==> config.mk <==
export PLATFORM = ihp-sg13g2
export DESIGN_NAME = softmax_max_sub
export DESIGN_NICKNAME = d
export VERILOG_FILES = /design/src/rtl/softmax_max_sub.sv
export SDC_FILE = /design/constraint.sdc
export NUM_CORES = 1
export LEC_CHECK = 0
export BUFFER_PORTS_ARGS = -buffer_cell sg13g2_buf_2
export CORE_ASPECT_RATIO = 0.8
export CORE_MARGIN = 24
export CORE_UTILIZATION = 52
export CTS_CLUSTER_SIZE = 4
export DETAILED_ROUTE_END_ITERATION = 8
export PLACE_DENSITY_LB_ADDON = 0.12
export SETUP_SLACK_MARGIN = 0.2
export SLEW_MARGIN = 20
export SYNTH_ARGS = -nofsm -noshare
export SYNTH_HDL_FRONTEND = slang
export SYNTH_SLANG_ARGS = --single-unit
export TNS_END_PERCENT = 50
==> constraint.sdc <==
create_clock -name I_CLK -period 4.1 [get_ports I_CLK]
set_input_delay 0.41 -clock I_CLK [delete_from_list [all_inputs] [get_ports I_CLK]]
set_output_delay 0.41 -clock I_CLK [all_outputs]
set_load 0.1 [all_outputs]
==> src/rtl/softmax_max_sub.sv <==
// Softmax pre-stage: buffers one row of Q2.13 scores, tracks the row maximum,
// then streams each score minus that maximum (saturating). Option: SOFTMAX_ROWMAX_OUT_EN.
module softmax_max_sub #(
    parameter int ROW_LEN = 16,
    parameter int DW      = 16
) (
    input  logic          I_CLK,
    input  logic          I_RST,
    input  logic          I_VALID,
    input  logic [DW-1:0] I_DATA,
    output logic          O_READY,
    output logic          O_VALID,
    output logic [DW-1:0] O_DATA,
    output logic          O_LAST,
`ifdef SOFTMAX_ROWMAX_OUT_EN
    input  logic          I_READY,
    output logic [DW-1:0] O_ROW_MAX
`else
    input  logic          I_READY
`endif
);

    localparam int            IW       = (ROW_LEN > 1) ? $clog2(ROW_LEN) : 1;
    localparam logic [IW-1:0] LAST_IDX = IW'(ROW_LEN - 1);
    localparam logic [DW-1:0] MIN_VAL  = {1'b1, {(DW-1){1'b0}}};

    typedef enum logic {LOAD, DRAIN} state_e;

    state_e        state_q, state_d;
    logic [IW-1:0] wr_idx_q, wr_idx_d;
    logic [IW-1:0] rd_idx_q, rd_idx_d;
    logic [DW-1:0] max_q, max_d;
    logic [DW-1:0] data_q, data_d;
    logic [DW-1:0] mem_q [ROW_LEN];
    logic [DW-1:0] mem_d [ROW_LEN];

    logic in_hs;
    logic out_hs;

    // One extra bit of headroom; only the negative side can overflow in practice.
    function automatic logic [DW-1:0] sat_sub(input logic [DW-1:0] a, input logic [DW-1:0] b);
        logic [DW:0] diff;
        diff = {a[DW-1], a} - {b[DW-1], b};
        if (diff[DW] != diff[DW-1])
            sat_sub = diff[DW] ? MIN_VAL : ~MIN_VAL;
        else
            sat_sub = diff[DW-1:0];
    endfunction

    // State register
    always_ff @(posedge I_CLK) begin
        if (I_RST)
            state_q <= LOAD;
        else
            state_q <= state_d;
    end

    // Next-state logic
    always_comb begin
        state_d = state_q;
        case (state_q)
            LOAD:    if (I_VALID && (wr_idx_q == LAST_IDX)) state_d = DRAIN;
            DRAIN:   if (I_READY && (rd_idx_q == LAST_IDX)) state_d = LOAD;
            default: state_d = LOAD;
        endcase
    end

    // Output decode
    always_comb begin
        O_READY = (state_q == LOAD);
        O_VALID = (state_q == DRAIN);
        O_LAST  = (state_q == DRAIN) && (rd_idx_q == LAST_IDX);
        O_DATA  = data_q;
    end

`ifdef SOFTMAX_ROWMAX_OUT_EN
    assign O_ROW_MAX = max_q;
`endif

    assign in_hs  = O_READY & I_VALID;
    assign out_hs = O_VALID & I_READY;

    // Datapath
    always_comb begin
        mem_d    = mem_q;
        wr_idx_d = wr_idx_q;
        rd_idx_d = rd_idx_q;
        max_d    = max_q;
        data_d   = data_q;

        if (in_hs) begin
            mem_d[wr_idx_q] = I_DATA;
            if ((wr_idx_q == '0) || ($signed(I_DATA) > $signed(max_q)))
                max_d = I_DATA;
            // Element 0 is already buffered, so the first output is ready on entry to DRAIN.
            if (wr_idx_q == LAST_IDX) begin
                wr_idx_d = '0;
                data_d   = sat_sub(mem_q[0], max_d);
            end else begin
                wr_idx_d = wr_idx_q + 1'b1;
            end
        end

        if (out_hs) begin
            if (rd_idx_q == LAST_IDX) begin
                rd_idx_d = '0;
            end else begin
                rd_idx_d = rd_idx_q + 1'b1;
                data_d   = sat_sub(mem_q[rd_idx_d], max_q);
            end
        end
    end

    always_ff @(posedge I_CLK) begin
        if (I_RST) begin
            wr_idx_q <= '0;
            rd_idx_q <= '0;
            max_q    <= MIN_VAL;
            data_q   <= '0;
        end else begin
            wr_idx_q <= wr_idx_d;
            rd_idx_q <= rd_idx_d;
            max_q    <= max_d;
            data_q   <= data_d;
        end
    end

    // Row buffer is never cleared; stale entries are always overwritten before use.
    always_ff @(posedge I_CLK) begin
        mem_q <= mem_d;
    end

endmodule

==> out/metrics.yaml, run 1 <==
pwr:
  p_switching_mw: 1.87
  seqPwrFrac_pct: 44.1
  pwr-share-clk_pct: 46.4
  ir_drop_uv: 18600
  swShare_pct: 18.8
  p_total_mw: 9.98
  p_per_area_nw_per_um2: 275
  comb_power_share_pct: 9.5
  p_leak_nw: 1580
  internal_power_mw: 8.11
worst_setup_path:
  path_class: "flip-flop to flip-flop"
  start_kind: "flip-flop"
  rrSetupSlack_ns: 0.65
  cp_max_fo: 8
  end_kind: "flip-flop"
  arrival_ns: 3.72
  cp.required_ns: 4.37
logic_synthesis:
  ys_seq_elements: 297
  synth_comb_area_leader: "multiplexers"
  yosysSeqAreaShare_pct: 47.7
  yosysMostFrequentCell: "dfrbpq_1"
  ys_top_cells_by_area: "dfrbpq_1, mux2_1, mux4_1"
  synthSimpleGateAreaFrac_pct: 11.0
  synth_commonest_cells: "dfrbpq_1, mux2_1, nand2_1"
  synth-compound-area-share_pct: 7.71
  postSynthAreaPerCell_um2: 20.0
  synth_cells: 1526
  yosys_most_used_dff: "dfrbpq_1"
  synth.distinct_cells: 41
  synth_top_area_cell: "dfrbpq_1"
  synthesis.area_um2: 30500
  yosysWarnings: 1
  synth.top_cell.area_share_pct: 47.7
  synth_xor_area_share_pct: 3.05
  yosys-mux-area-fraction_pct: 22.9
grt:
  track_usage_pct: 9.76
  grt_max_degree: 17
  antenna_found_initial: 0
  grt_pass1_wl_mm: 94.5
  overflow: 0
  grt_pass1_vias: 12644
timing:
  slew-limit-headroom_pct: 56.3
  hold_viol_final: 0
  skew_ns: 0.00658
  clock.fmax_mhz: 290
  setup_viol: 0
  fin_crit_sh_pct: 84.2
  rsz0062_at_grt: "no"
  slew_violations: 0
  drv_fanout: 1
  hold_slack_ns: 0.218
  setup-tns-final_ns: 0
  period_minus_slack_ns: 3.45
  worst_slew_pin_slew_ns: 1.10
place:
  placedCellCount: 1814
  place_hpwl_mm: 47.9
  io_buffers: 38
  gp_congestion: 0.500
detailed_routing:
  first_pass_iters: 4
  vias: 12022
  drc: 0
  viasPerCell: 6.28
  detailedRoute.firstIterationViolations: 520
  wl_per_cell_um: 33.0
  drt-total-wl_mm: 63.0
  ant_nets: 0
clock_tree:
  post_cts_resized: 0
  clk_pin_slew_ns: 0.02
  clock_latency_ns: 0.40
  cts-root-buf: "buf_8"
  h-tree-depth: 4
  cts.sinks: 297
  cts_made_buffers: 92
  ctsHoldBuffers: 0
  post-cts-setup-buffers: 0
  cts_tree: "built"
  clock_path_buffers: 3
layout:
  multi_input_area_um2: 13600
  final-instance-count-excl-fill: 1913
  final_nets: 1928
  drive_above_1_share_pct: 8.68
  seqCellArea_um2: 14500
  fillerInstances: 2662
  num_antenna_cells: 0
  syn2layout_area_growth_pct: 19.2
die:
  fp.dieW_um: 319
  rows: 56
  core_area_um2: 57300
  ios: 39
  taps: 0
  die-area_um2: 84400
  initial_core_util_pct: 53.2
  die_y_um: 265
status:
  status: "complete, but fails checks"
  violations: "fanout limit"
worst_hold_path:
  hold_class: "input port to flip-flop"
job:
  drv_cap: 0
-- registers in the layout, summed over array words and instances (netlist names) --
| name | cells |
|---|---|
| O_VALID | 1 |
| O_DATA | 16 |
| rd_idx_q | 4 |
| max_q | 16 |
| mem_q | 256 |
| wr_idx_q | 4 |
-- metal layers --
layer / GRT usage, % / wire (µm)
Metal3: 18.0 / 32100
Metal2: 21.1 / 29300
Metal5: 0 / 12
Metal4: 0.137 / 1710
-- cells by family after synthesis --
group                  count (synthesis)
multiplexers                         313
buffers and inverters                238
AND/OR/NAND/NOR                      384
AO/OA/AOI/OAI                        229
XOR/XNOR                              64
other                                  1
flip-flops                           297
-- critical path, cell delays in order, from the launching register on --
cell	delay (ns)
dfrbpq_1	0.22
buf_1	0.19
buf_1	0.18
buf_1	0.29
nor2b_1	0.08
a221oi_1	0.19
a21oi_1	0.14
mux2_1	0.23
a221oi_1	0.24
nand3_1	0.23
a221oi_1	0.34
a21oi_2	0.14
o21ai_1	0.14
a21oi_2	0.16
a21oi_2	0.13
nand2_2	0.14
a221oi_1	0.19
nor4_2	0.08
-- final cells by class --
type	instances	area share [%]
flip-flops and latches	297	40.0
clock inverters	2	0.0349
tie cells	297	5.93
inverters	51	0.783
repair buffers	179	3.79
clock buffers	97	12.0
multi-input cells	990	37.4
-- power groups by stage --
stage	sequential, mW	clock (mW)	combinational [mW]
floorplan	4.34	0	0.808
global placement	4.42	0	0.912
detailed placement	4.42	0	0.925
CTS	4.40	4.65	0.934
global route	4.42	4.78	1.04
finish	4.40	4.64	0.946
-- stage by stage --
stage / instance area (µm²) / util, % / setup WS [ns]
3_5_place_dp: 32000 / 55.8 / 0.679
2_1_floorplan: 32600 / - / 1.34
4_1_cts: 36400 / 63.5 / 0.685
6_report: 36400 / 63.5 / 0.647
3_3_place_gp: 32000 / 55.8 / 0.717
5_1_grt: 36400 / 63.5 / 0.401
-- placed cells by master, fill, tap and decap left out, types with 49 or more instances in the layout --
cell | synthesis | final
buf_16 | 4 | 96
mux4_1 | 65 | 65
mux2_1 | 248 | 248
nor2_1 | 71 | 71
a21oi_1 | 68 | 68
buf_1 | 109 | 136
dfrbpq_1 | 297 | 297
tiehi | 1 | 297
xnor2_1 | 56 | 56
o21ai_1 | 103 | 103
nand2b_1 | 49 | 49
nand2_1 | 120 | 120
-- final timing paths --
check,from,end,cells after the start
min,I_RST,rd_idx_q[3],2
min reg2reg,mem_q[112],mem_q[112],2
max reg2reg,rd_idx_q[2],O_DATA[8],17
max,rd_idx_q[2],O_DATA[8],17
Power figures use the tool's default switching activity.
==> run 2: changes to the inputs <==
Settings changed: ABC_AREA set to 1.
Clock period 4.1 ns to 3.17 ns, I/O delays scaled along.
==> out/metrics.yaml, run 2 <==
grt:
  grt_pass1_wl_mm: 96.8  # +2.4%
  overflow: 0  # unchanged
  grt_max_degree: 17  # unchanged
  grt_pass1_vias: 14480  # +15%
  track_usage_pct: 10.4  # +0.67 points
  antenna_found_initial: 0  # unchanged
logic_synthesis:
  synth.distinct_cells: 31  # -24%
  synthesis.area_um2: 27700  # -9.2%
  yosysMostFrequentCell: "nand2_1"
  synth_cells: 1811  # +19%
  synth_top_area_cell: "dfrbpq_1"
  yosys_most_used_dff: "dfrbpq_1"
  ys_top_cells_by_area: "dfrbpq_1, nand2_1, o21ai_1"
  ys_seq_elements: 297  # unchanged
  synth.top_cell.area_share_pct: 52.6  # +4.9 points
  synth_commonest_cells: "nand2_1, dfrbpq_1, o21ai_1"
  postSynthAreaPerCell_um2: 15.3  # -24%
  yosysWarnings: 1  # unchanged
  yosysSeqAreaShare_pct: 52.6  # +4.9 points
worst_setup_path:
  cp_max_fo: 6  # -2
  crit_top_cell: "buf_1"
  rrSetupSlack_ns: -0.25  # -0.90 ns
  reg2reg_from: "rd_idx_q[0]"
  cp.required_ns: 3.45  # -0.92 ns
  crit_path_max_incr_delay_ns: 0.20  # -0.14 ns
  end_kind: "flip-flop"
  critical_path.startpoint: "rd_idx_q[0]"
  r2r_cells: 40  # +23
  start_kind: "flip-flop"
  path_class: "flip-flop to flip-flop"
  cp_slowest_cell: "dfrbpq_2"
  path_buf_inv: 27  # +24
  rr_endpoint: "O_DATA[3]"
  worstSetupEndpoint: "O_DATA[3]"
  arrival_ns: 3.70  # -0.02 ns
  crit_cells: 40  # +23
  cp_top_family: "buffers and inverters"
detailed_routing:
  viasPerCell: 5.88  # -6.5%
  wl_per_cell_um: 25.4  # -23%
  ant_nets: 0  # unchanged
  vias: 14516  # +21%
  detailedRoute.firstIterationViolations: 975  # +88%
  drt-total-wl_mm: 62.8  # -0.31%
  drc: 0  # unchanged
  first_pass_iters: 5  # +1
place:
  place_hpwl_mm: 45.7  # -4.5%
  pre_cts_ws_ns: -0.0201  # -0.699 ns
  gp_congestion: 0.494  # -1.0%
  placed_area_um2: 31100  # -2.8%
  io_buffers: 38  # unchanged
worst_hold_path:
  hold_class: "input port to flip-flop"
job:
  drv_cap: 0  # unchanged
layout:
  largest-register: "mem_q"
  syn2layout_area_growth_pct: 31.5
  final_nets: 2485  # +29%
  fin_util_pct: 70.5  # +7.1 points
  num_antenna_cells: 0  # unchanged
  layout_common_cells: "nand2_1, tiehi, dfrbpq_1"
  fin_area_um2: 36400  # +0.13%
  largest_register_ff_count: 256  # unchanged
  drive_above_1_share_pct: 12.2  # +3.5 points
  final_common_cell: "nand2_1"
timing:
  post-route-worst-setup-slack_ns: -0.254  # -0.900 ns
  hold_viol_final: 0  # unchanged
  drv_fanout: 1  # unchanged
  setup-tns-final_ns: -0.928  # -0.928 ns
  slew-limit-headroom_pct: 75.7  # +19 points
  setup_viol: 15  # +15
  skew_ns: 0.0100  # +0.00345 ns
  worst_slew_pin_slew_ns: 0.609  # -0.486 ns
  fin_crit_sh_pct: 108  # +24 points
  period_minus_slack_ns: 3.42  # -0.0296 ns
  slew_violations: 0  # unchanged
  clock.fmax_mhz: 292  # +0.86%
  rsz0062_at_grt: "yes"
status:
  violations: "fanout limit, setup timing"
  status: "complete, but fails checks"
die:
  fp.dieW_um: 306  # -4.0%
  die-area_um2: 77800  # -7.7%
  initial_core_util_pct: 53.6  # +0.38 points
  rows: 53  # -5.4%
  core_area_um2: 51600  # -9.9%
  die_y_um: 254  # -3.9%
  taps: 0  # unchanged
  ios: 39  # unchanged
pwr:
  seqPwrFrac_pct: 43.7  # -0.4 points
  p_leak_nw: 1210  # -23%
  pwr-share-clk_pct: 47.1  # +0.7 points
  internal_power_mw: 10.3  # +27%
  p_per_area_nw_per_um2: 348  # +27%
  p_total_mw: 12.7  # +27%
  ir_drop_uv: 7810  # -58%
  comb_power_share_pct: 9.1  # -0.4 points
  swShare_pct: 18.6  # -0.16 points
  p_switching_mw: 2.36  # +26%
clock_tree:
  cts-root-buf: "buf_8"
  cts_made_buffers: 92  # unchanged
  h-tree-depth: 4  # unchanged
  ctsHoldBuffers: 0  # unchanged
  clock_latency_ns: 0.40  # about the same
  cts.sinks: 297  # unchanged
  cts_tree: "built"
  clk_pin_slew_ns: 0.02  # about the same
  clock_path_buffers: 3  # unchanged
[run 2: worst min-delay path, cell delays in order]
cell and delay (ns):
buf_2 0.08, inv_4 0.04, o21ai_1 0.05
[run 2: area by class of cell]
| cell class | count | area, µm² |
|---|---|---|
| Timing Repair Buffer | 396 | 3390 |
| Inverter | 78 | 492 |
| Fill cell | 2391 | 15200 |
| Multi-Input combinational cell | 1303 | 11400 |
| Clock inverter | 2 | 12.7 |
| Sequential cell | 297 | 14600 |
| Clock buffer | 97 | 4380 |
| Tie cell | 297 | 2160 |
[run 2: worst min path at each step]
stage	end	cells after the start	start	slack, ns
after floorplan	mem_q[114]	2	mem_q[114]	0.27
after global placement	mem_q[79]	2	mem_q[79]	0.28
after detailed placement	mem_q[118]	2	mem_q[118]	0.28
after CTS	mem_q[240]	3	I_DATA[0]	0.10
after global routing	mem_q[240]	3	I_DATA[0]	0.10
final	mem_q[240]	3	I_DATA[0]	0.13
[run 2: through the flow]
step	std cells	hold WS [ns]
finish	2470	0.132
global route	2470	0.103
CTS	2432	0.101
detailed placement	2278	0.281
global placement	2278	0.277
floorplan	2107	0.268
[run 2: routing by layer]
| metal | vias to the layer above | track usage [%] | wire length (µm) |
|---|---|---|---|
| Metal5 | - | 0 | 24 |
| Metal4 | 7 | 0.153 | 2880 |
| Metal3 | 463 | 18.2 | 29300 |
| Metal2 | 6666 | 23.9 | 30600 |
| Metal1 | 7380 | - | - |
[run 2: power by group through the flow]
stage | Sequential, mW | Clock [mW] | Combinational (mW)
2_1_floorplan | 5.53 | 0 | 0.733
3_3_place_gp | 5.57 | 0 | 0.939
3_5_place_dp | 5.57 | 0 | 0.961
4_1_cts | 5.54 | 5.99 | 1.05
5_1_grt | 5.56 | 6.17 | 1.29
6_report | 5.55 | 5.98 | 1.16
[run 2: cells by family (layout without fill, tap and decap cells)]
group	count (synthesis)	after routing	synth area share [%]
other	1	297	0.0262
AOI/OAI and AO/OA	482	482	16.8
DFF	297	297	52.6
buffers and inverters	210	573	6.33
and+or+nand+nor	797	797	23.0
xor gates and xnor gates	24	24	1.26
[run 2: timing repair]
action / in CTS / in global routing
cloned: 0 / 0
endpoints found under the setup margin: 16 / 16
gates resized for setup: 29 / 24
setup buffers: 55 / 38
pin swaps: 18 / 27
